File: src/rtl/digit_serial_adder.sv
// Digit-serial adder: WIDTH-bit add processed DIGIT bits per clock with a registered carry.
// Optional subtract mode and `sub` port are enabled by defining DS_ADD_SUB_EN.
module digit_serial_adder #(
    parameter int WIDTH = 8,
    parameter int DIGIT = 1
) (
    input  logic             clk,
    input  logic             rst,
    input  logic             start,
    input  logic [WIDTH-1:0] a,
    input  logic [WIDTH-1:0] b,
    input  logic             cin,
`ifdef DS_ADD_SUB_EN
    input  logic             sub,
`endif
    output logic             busy,
    output logic             done,
    output logic [WIDTH-1:0] sum,
    output logic             cout,
    output logic             ovf
);

    localparam int N  = WIDTH / DIGIT;
    localparam int CW = (N > 1) ? $clog2(N) : 1;

    typedef enum logic [1:0] {
        IDLE = 2'd0,
        RUN  = 2'd1,
        DONE = 2'd2
    } state_t;

    state_t           state_q, state_d;
    logic [WIDTH-1:0] a_q, a_d;
    logic [WIDTH-1:0] b_q, b_d;
    logic [WIDTH-1:0] acc_q, acc_d;
    logic [WIDTH-1:0] sum_q, sum_d;
    logic             carry_q, carry_d;
    logic             cout_q, cout_d;
    logic             ovf_q, ovf_d;
    logic [CW-1:0]    cnt_q, cnt_d;

    // One DIGIT-wide carry chain; the extra bit is the digit carry-out.
    logic [DIGIT:0]   dsum;
    logic             msb_carry_in;
    logic [WIDTH-1:0] acc_next;

    assign dsum = {1'b0, a_q[DIGIT-1:0]} + {1'b0, b_q[DIGIT-1:0]} + (DIGIT+1)'(carry_q);
    assign msb_carry_in = a_q[DIGIT-1] ^ b_q[DIGIT-1] ^ dsum[DIGIT-1];
    assign acc_next = (acc_q >> DIGIT) | (WIDTH'(dsum[DIGIT-1:0]) << (WIDTH - DIGIT));

    // NOTE: every variable gets a default before the case so no path leaves one unassigned (no latches).
    always_comb begin
        state_d = state_q;
        a_d     = a_q;
        b_d     = b_q;
        acc_d   = acc_q;
        sum_d   = sum_q;
        carry_d = carry_q;
        cout_d  = cout_q;
        ovf_d   = ovf_q;
        cnt_d   = cnt_q;

        case (state_q)
            IDLE, DONE: begin
                state_d = IDLE;
                if (start) begin
                    a_d     = a;
                    b_d     = b;
                    carry_d = cin;
                    cnt_d   = '0;
                    state_d = RUN;
`ifdef DS_ADD_SUB_EN
                    if (sub) begin
                        b_d     = ~b;
                        carry_d = 1'b1;
                    end
`endif
                end
            end
            RUN: begin
                a_d     = a_q >> DIGIT;
                b_d     = b_q >> DIGIT;
                acc_d   = acc_next;
                carry_d = dsum[DIGIT];
                cnt_d   = cnt_q + CW'(1);
                if (cnt_q == CW'(N - 1)) begin
                    // Results are published only here so they stay stable through RUN.
                    sum_d   = acc_next;
                    cout_d  = dsum[DIGIT];
                    ovf_d   = msb_carry_in ^ dsum[DIGIT];
                    state_d = DONE;
                end
            end
            default: state_d = IDLE;
        endcase
    end

    // NOTE: sequential state uses non-blocking assignments so all registers update together.
    always_ff @(posedge clk) begin
        if (rst) begin
            state_q <= IDLE;
            a_q     <= '0;
            b_q     <= '0;
            acc_q   <= '0;
            sum_q   <= '0;
            carry_q <= 1'b0;
            cout_q  <= 1'b0;
            ovf_q   <= 1'b0;
            cnt_q   <= '0;
        end else begin
            state_q <= state_d;
            a_q     <= a_d;
            b_q     <= b_d;
            acc_q   <= acc_d;
            sum_q   <= sum_d;
            carry_q <= carry_d;
            cout_q  <= cout_d;
            ovf_q   <= ovf_d;
            cnt_q   <= cnt_d;
        end
    end

    assign busy = (state_q == RUN);
    assign done = (state_q == DONE);
    assign sum  = sum_q;
    assign cout = cout_q;
    assign ovf  = ovf_q;

endmodule

File: config.mk
export PLATFORM = ihp-sg13g2
export DESIGN_NAME = digit_serial_adder
export DESIGN_NICKNAME = d
export VERILOG_FILES = /design/src/rtl/digit_serial_adder.sv
export SDC_FILE = /design/constraint.sdc
export NUM_CORES = 1
export LEC_CHECK = 0
export ABC_AREA = 1
export BUFFER_PORTS_ARGS = -buffer_cell sg13g2_buf_2
export CAP_MARGIN = 10
export CORE_MARGIN = 22
export CORE_UTILIZATION = 45
export CTS_CLUSTER_DIAMETER = 80
export DETAILED_ROUTE_END_ITERATION = 6
export HOLD_SLACK_MARGIN = 0.06
export PLACE_DENSITY_LB_ADDON = 0.05
export SLEW_MARGIN = 20
export SYNTH_ARGS = -nofsm -noshare
export SYNTH_HDL_FRONTEND = slang
export SYNTH_SLANG_ARGS = --single-unit
File: constraint.sdc
create_clock -name clk -period 0.9 [get_ports clk]
set_clock_uncertainty 0.1 [all_clocks]
set_input_delay 0.09 -clock clk [delete_from_list [all_inputs] [get_ports clk]]
set_output_delay 0.09 -clock clk [all_outputs]
set_load 0.02 [all_outputs]
* Yosys cells after proc, flatten, opt, wreduce, memory -nomap -nowiden *
Index checks and enable logic that the tools add are counted.
Widths: inputs -> output; s select.

storage, ports and cells
  bits in registers = 40
  bits in latches = 0
  memory bits (writable) = 0
  bits in read-only memories = 0
  input bits = 20
  word-level logic and storage cells = 37
  memories kept = 0

operators by class
  $add $sub $neg = 3
  $mul = 0
  div/mod/pow operators = 0
  $lt $le $gt $ge = 0
  equal/unequal tests = 5
  shifts and indexed selects = 0
  mux-type cells = 11
  bitwise operators = 4
  reductions and logical operators = 5

operators with widths
  operator             number
  $pmux 8 s2           2
  $mux 8               2
  $or 7x8->8           1
  $pmux 3 s2           1
  $pmux 2 s2           1
  $reduce_and 2->1     2
  $add 3x1->3 const B  1
  $eq 3x3->1 const B   1
  $mux 3               1
  $xor 1x1->1          3
  $add 1x1->2          1
  $add 2x1->2          1
  $eq 2x1->1 const B   1
  $eq 2x2->1 const B   1
  $logic_not 2->1      1
  $mux 1               2
  $mux 2               1
  $ne 2x1->1 const B   1
  $ne 2x2->1 const B   1
  $pmux 1 s2           1
  $reduce_bool 2->1    1
  $reduce_or 2->1      1

* Logic depth before layout (Yosys ltp) *
Gate-level depths: netlist of run 1.

  depth after elaboration = 4
  gate-level depth with buffers = 7

* Worst setup path after synthesis of run 1 *
OpenSTA, ideal clock, no wires.

  path kind = reg2reg
  from = register state_q[0]
  to = register acc_q[4]
  arrival time = 0.628 ns
  path slack = 0.048 ns
  stages on the path, launching flop included = 6
  path buffers = 2
  period minus slack after synthesis = 0.852 ns
  cell sequence = dfrbpq_1 -> nand2_2 -> buf_4 -> buf_2 -> o21ai_1 -> a21oi_1

between the ends
  cells in the longest elaborated chain, start to end = 1

RTL lines
  what                    line  source
  from (decl)             32    state_t state_q, state_d;
  from (signal assigned)  111   state_q <= state_d;
  $eq 2x1->1              63    case (state_q)
  to (signal assigned)    104   acc_q <= '0;
  to (signal assigned)    114   acc_q <= acc_d;
  to (decl)               35    logic [WIDTH-1:0] acc_q, acc_d;

No other way between the ends.
A chain may end at the register's enable or synchronous reset.

* Worst setup path in the final report of run 1 *
  from = register state_q[1]
  to = register a_q[6]

between the ends
  cells in the longest elaborated chain, start to end = 4

RTL lines
  what                                                              line  source
  $eq 2x2->1 / $logic_not 2->1 (equally long branches)              63
  $reduce_or 2->1                                                   63
  $ne 2x2->1 (no line) / $reduce_bool 2->1 (equally long branches)  n/a
  $reduce_and 2->1 (no line)                                        n/a
  to (signal assigned)                                              102   a_q <= '0;
  to (signal assigned)                                              112   a_q <= a_d;
  to (decl)                                                         33    logic [WIDTH-1:0] a_q, a_d;

Several ways; a longest one is shown, not always the timed one.

==> results of run 1 <==
==> timing repair <==
action | 4_1_cts | 5_1_grt
setup buffers | 3 | 2
pin swaps | 3 | 15
resized for setup | 10 | 33
setup endpoints to repair | 36 | 37
hold buffers | 18 | 0
endpoints found under the hold margin | 19 | 0
==> routing by layer <==
layer   vias up  part of all wire  global-route usage
Metal4        0            0.0095                   0
Metal1      911                 -                   -
Metal2      681              0.54              0.1300
Metal3       14              0.45             0.08948
Metal5        -                 0                   0
==> report_power, final <==
part           internal (W)  total, W  switching [W]
registers           0.00247   0.00252      0.0000499
logic              0.000246  0.000472       0.000226
clock network      0.000369  0.000758       0.000389
total               0.00309   0.00375       0.000665
==> registers in the layout (all words and copies together) (netlist names) <==
| name | count |
|---|---|
| a_q | 8 |
| acc_q | 7 |
| ovf | 1 |
| sum | 8 |
| cnt_q | 3 |
| state_q | 2 |
| carry_q | 1 |
| b_q | 8 |
| cout | 1 |
==> layout make-up <==
cell class	count	area, sq um	area share
clock inverter	1	5.443	0.001117
sequential	39	1912	0.3924
tie	39	283.0	0.05808
inverter	19	114.3	0.02345
multi-input combinational	132	1323	0.2714
clock buffer	9	130.6	0.02681
timing repair buffer	86	1105	0.2267
==> through the flow <==
step	utilization	worst slack, ps	std cells	instance area, sq um	setup TNS, ps
after floorplan	-	48.04	240	3643	0
after global placement	0.5760	-35.88	292	4139	-408.5
after detailed placement	0.5760	-74.70	292	4139	-814.2
after CTS	0.6475	-57.38	323	4652	-929.0
after global routing	0.6783	-121.8	325	4873	-2950
final	0.6783	-59.16	325	4873	-973.9
==> final timing paths <==
path | from | slack, ps | depth (start not counted) | endpoint
max | state_q[1]$_SDFFE_PP0P_ | -60 | 7 | a_q[6]$_SDFFE_PP0P_
min | rst | 90 | 5 | acc_q[1]$_SDFFE_PP0P_
max reg2reg | state_q[1]$_SDFFE_PP0P_ | -60 | 7 | a_q[6]$_SDFFE_PP0P_
min reg2reg | sum[6]$_SDFFE_PP0P_ | 190 | 2 | sum[6]$_SDFFE_PP0P_
==> cells by family after synthesis <==
kind of cell	share of synthesized area
buffers and inverters	0.07058
AND/OR/NAND/NOR	0.2225
flip-flops	0.5674
other	0.002155
AO/OA/AOI/OAI	0.1288
XOR/XNOR	0.008621
==> placed cells by master, fill, tap and decap left out, drive strengths merged <==
cell type / instances
nor3: 31
o21ai: 32
buf: 77
xnor2: 2
inv: 20
nand3: 9
a21o: 1
dlygate4sd3: 18
a22oi: 2
tiehi: 39
nor2b: 2
dfrbpq: 39
nand2: 16
a21oi: 12
nor2: 24
nand2b: 1
==> worst min-delay path: cells and delay by family <==
family | cells | cell delay, ps
compound gates | 2 | 70
buf+inv | 3 | 230
==> metrics, run 1 <==
outcome=finished with violations; failing checks=negative setup slack; Final nets=346; Worst Tran Pin Value=166.4 ps; clk root buf=buf_4; WL/cell=19.42 um; Max Buffers Root-to-Sink=2; RSZ-0062 raised after global routing=yes; syn avg cell area=16.67 sq um; Total Power=0.003755 W; crit-path most repeated cell=nand2_2; fmax=1043 MHz; register bit total from synthesis=39; vias=1606; final worst slack=-59.16 ps; Die W=130.5 um; wl on Metal2=3395 um; final period utilization=1.066; CTS Buf Count=9; P per Cell Area=770.4 nW/um^2; crit-path cells=inv_2, nand2_2, buf_8, nand2_2, buf_2, nor2_1, nor3_2; crit-path leading delay family=simple AND/OR/NAND/NOR gates; Hold WS=86.23 ps; remaining antenna violation count=0; top-count cell post-synth=dfrbpq_1; Tot GR Track Use=0.05368; grt ovf=0; dpl hpwl=4536 um; initial antenna violation count=0; Req. time, crit path=900 ps; Critical Path Slowest Stage Cell=dfrbpq_1; initial core utilization=0.4687; Die H=130.5 um; WP buf/inv=3; minimum clock period=959.2 ps; vias in the first global route=1705; routed wl Metal4=60 um; path category of the worst min-delay check=primary input to flip-flop; Synth top area share=0.5674; Cell Area, Synth=3368 sq um; routability cong.=0.4909; H-tree depth=3; DRT Pass-1 Iters=4; max-fanout violation count=0; fillcell total=376; max_cap viols=0; FP Rows=22; critical path class=flip-flop to flip-flop; top post-synthesis cells by area=dfrbpq_1 57%, o21ai_1 8.6%, nor3_1 6.5%, nor2_1 5.2%, nor3_2 3.4%; CP max stage delay=180 ps; Worst Path Arrival=960 ps; largest net degree at the start of global routing=9; final WL=6311 um; sequential area share after synthesis=0.5674; drt via density=4.942; Fin. Hold Viols=0; # diodes=0; core area=7185 sq um; worst ir drop on vdd=7.331 mV; Syn Inst Count=202; routed length on Metal3=2855 um; DR iter-0 viols=50; Worst-Skew Late Latency=230 ps; DRC viols=0; IO Pins=32; die area=17030 sq um; CP max FO=5; CTS tree=built; share of cells above drive strength 1=0.3138; Relative slew margins=0.9336; startpoint types=flip-flop; global-route wire length before repair=10190 um; Worst-path clk slew=40 ps; P&R area growth vs syn=44.72%; Distinct cells, synth=21; CTS sink cnt=39; port bufs=31; Slew Viols, Final=0; Lkg Pwr=174.1 nW; Synth top cells by count=39 x dfrbpq_1, 32 x o21ai_1, 24 x nor2_1, 24 x nor3_1, 16 x inv_1; Yosys warnings=1; CP Capture Type=flip-flop; Main synth FF type=dfrbpq_1; area leader, netlist=dfrbpq_1; final setup violating endpoints=32; # Taps=0
(Power assumes the default switching activity.)
==> inputs of run 2 (changes only) <==
--- a/config.mk
+++ b/config.mk
@@ -18,3 +18,4 @@
 export SYNTH_ARGS = -nofsm -noshare
 export SYNTH_HDL_FRONTEND = slang
 export SYNTH_SLANG_ARGS = --single-unit
+export TNS_END_PERCENT = 20
==> run 2 against run 1 <==
The run still ends with negative setup slack unresolved. Maximum frequency is 1.1% lower. Cell area is 2.6% lower. Die area stayed put. Global-route usage hardly changed. Power is 1.0% lower. Register-to-register slack hardly changed. Sequential share of layout area is 1.0 points higher. Non-clock buffer count is 3 lower. Hold slack better by 1.4 ps. Critical path type unchanged.
==> metrics, run 2 (synthesis gave the netlist of run 1 again) <==
core area=7185 sq um (unchanged); H-tree depth=3 (unchanged); max_cap viols=0 (unchanged); FP Rows=22 (unchanged); largest net degree at the start of global routing=9 (unchanged); routability cong.=0.4909 (unchanged); combinational power share=0.119 (was 0.126); drt via density=4.876 (was 4.942); remaining antenna violation count=0 (unchanged); CP Capture Type=flip-flop (unchanged); dpl hpwl=4536 um (unchanged); crit-path leading delay family=buffers and inverters (was simple AND/OR/NAND/NOR gates); CP max FO=8 (was 5); Psw=0.0006474 W (was 0.0006646 W); Worst-path clk slew=40 ps (about the same); outcome=finished with violations (unchanged); worst ir drop on vdd=9.112 mV (was 7.331 mV); Post-Place Cells=292 (unchanged); Lkg Pwr=177.9 nW (was 174.1 nW); final period utilization=1.078 (was 1.066); RSZ-0062 raised after global routing=yes (unchanged); port bufs=31 (unchanged); final WL=6188 um (was 6311 um); vias in the first global route=1712 (was 1705); Worst Tran Pin Value=135.9 ps (was 166.4 ps); die area=17030 sq um (unchanged); Hold WS=87.67 ps (was 86.23 ps); startpoint types=flip-flop (unchanged); Tot GR Track Use=0.05345 (was 0.05368); Total Power=0.003716 W (was 0.003755 W); initial antenna violation count=0 (unchanged); Die H=130.5 um (unchanged); final worst slack=-69.81 ps (was -59.16 ps); fmax=1031 MHz (was 1043 MHz); Sw Share=0.1742 (was 0.1770); crit-path most repeated cell=buf_2 (was nand2_2); P&R area growth vs syn=41.00% (was 44.72%); Req. time, crit path=910 ps (was 900 ps); final setup violating endpoints=31 (was 32); WP buf/inv=3 (unchanged); path category of the worst min-delay check=primary input to flip-flop (unchanged); Fin. Hold Viols=0 (unchanged); Pint=0.003068 W (was 0.003090 W); # Taps=0 (unchanged); minimum clock period=969.8 ps (was 959.2 ps); share of cells above drive strength 1=0.3012 (was 0.3138); Slew Viols, Final=0 (unchanged); DRC viols=0 (unchanged); CP max stage delay=180 ps (about the same); Critical Path Slowest Stage Cell=dfrbpq_1 (unchanged); WL/cell=19.22 um (was 19.42 um); fin cells=322 (was 325); vias=1570 (was 1606); Clock power frac=0.202 (about the same); # diodes=0 (unchanged); failing checks=negative setup slack (unchanged); Worst Path Arrival=980 ps (was 960 ps); leading cell types in the layout, fill and taps excluded=39 x tiehi, 39 x buf_2, 38 x dfrbpq_1 (was 40 x buf_2, 39 x tiehi, 38 x dfrbpq_1); IO Pins=32 (unchanged); Worst-Skew Late Latency=230 ps (about the same); CTS Buf Count=9 (unchanged); P per Cell Area=782.5 nW/um^2 (was 770.4 nW/um^2); clk root buf=buf_4 (unchanged); DRT Pass-1 Iters=4 (unchanged); global-route wire length before repair=10160 um (was 10190 um); DR iter-0 viols=47 (was 50); Reg power frac=0.679 (was 0.672); grt ovf=0 (unchanged); initial core utilization=0.4687 (unchanged); Relative slew margins=0.9458 (was 0.9336); critical path class=flip-flop to flip-flop (unchanged); DP Area=4139 sq um (unchanged); CTS tree=built (unchanged); final instance area=4748 sq um (was 4873 sq um); Final nets=343 (was 346); Max Buffers Root-to-Sink=2 (unchanged); max-fanout violation count=0 (unchanged); CTS sink cnt=39 (unchanged); fillcell total=380 (was 376); Die W=130.5 um (unchanged); crit-path cells=inv_2, nand2_2, buf_2, buf_2, o21ai_1, a21oi_1 (was inv_2, nand2_2, buf_8, nand2_2, buf_2, nor2_1, nor3_2)
==> run 2: cell count changes in the layout (fill, tap and decap cells not counted) <==
cell	before	now
buf_8	9	7
nand2_1	9	11
nor2_1	13	14
nor2b_1	2	1
buf_2	40	39
nand2_2	7	5
nor2b_2	0	1
buf_4	12	14
buf_16	2	0
nor2_2	11	10
==> run 2: cell type report <==
class / count / area, sq um / area share
Inverter: 19 / 114.3 / 0.02407
Tie cell: 39 / 283.0 / 0.05961
Sequential cell: 39 / 1912 / 0.4028
Clock buffer: 9 / 130.6 / 0.02751
Timing Repair Buffer: 83 / 987.0 / 0.2079
Clock inverter: 1 / 5.443 / 0.001146
Multi-Input combinational cell: 132 / 1315 / 0.2770
==> run 2: worst min-delay path: cells and delay by family <==
kind,cells,cell delay [ps]
AO/OA/AOI/OAI,2,70
buffers and inverters,3,230
==> run 2: path summary, 6_finish.rpt <==
check | from | to | slack, ps | cells past startpoint
max reg2reg | state_q[1]$_SDFFE_PP0P_ | acc_q[4]$_SDFFE_PP0P_ | -70 | 6
min | rst | acc_q[1]$_SDFFE_PP0P_ | 90 | 5
max | state_q[1]$_SDFFE_PP0P_ | acc_q[4]$_SDFFE_PP0P_ | -70 | 6
min reg2reg | acc_q[1]$_SDFFE_PP0P_ | acc_q[1]$_SDFFE_PP0P_ | 190 | 2
==> run 2: stage by stage <==
stage                     worst slack [ps]    util  TNS, ps
after floorplan                      48.04       -        0
after global placement              -35.88  0.5760   -408.5
after detailed placement            -74.70  0.5760   -814.2
after CTS                           -57.38  0.6417    -1169
after global routing                -129.2  0.6609    -2892
final                               -69.81  0.6609   -943.4
==> run 2: routing by layer <==
| layer | global-route usage | vias up | wire length (um) |
|---|---|---|---|
| Metal1 | - | 907 | - |
| Metal3 | 0.09009 | 5 | 2842 |
| Metal5 | 0 | - | 0 |
| Metal4 | 0 | 0 | 26 |
| Metal2 | 0.1281 | 658 | 3320 |
==> run 2: power groups by stage <==
| stage | Combinational [W] | Clock, W | Sequential [W] |
|---|---|---|---|
| CTS | 0.000399 | 0.000784 | 0.00252 |
| finish | 0.000442 | 0.000751 | 0.00252 |
| floorplan | 0.000223 | 0 | 0.00253 |
| global placement | 0.000339 | 0 | 0.00255 |
| global route | 0.000490 | 0.000861 | 0.00253 |
| detailed placement | 0.000340 | 0 | 0.00255 |
==> run 2: timing repair <==
| action | in CTS | in global routing |
|---|---|---|
| setup endpoints to repair | 36 | 37 |
| hold buffers | 18 | 0 |
| pin swaps | 2 | 12 |
| endpoints found under the hold margin | 19 | 0 |
| setup buffers | 2 | 0 |
| resized for setup | 6 | 27 |
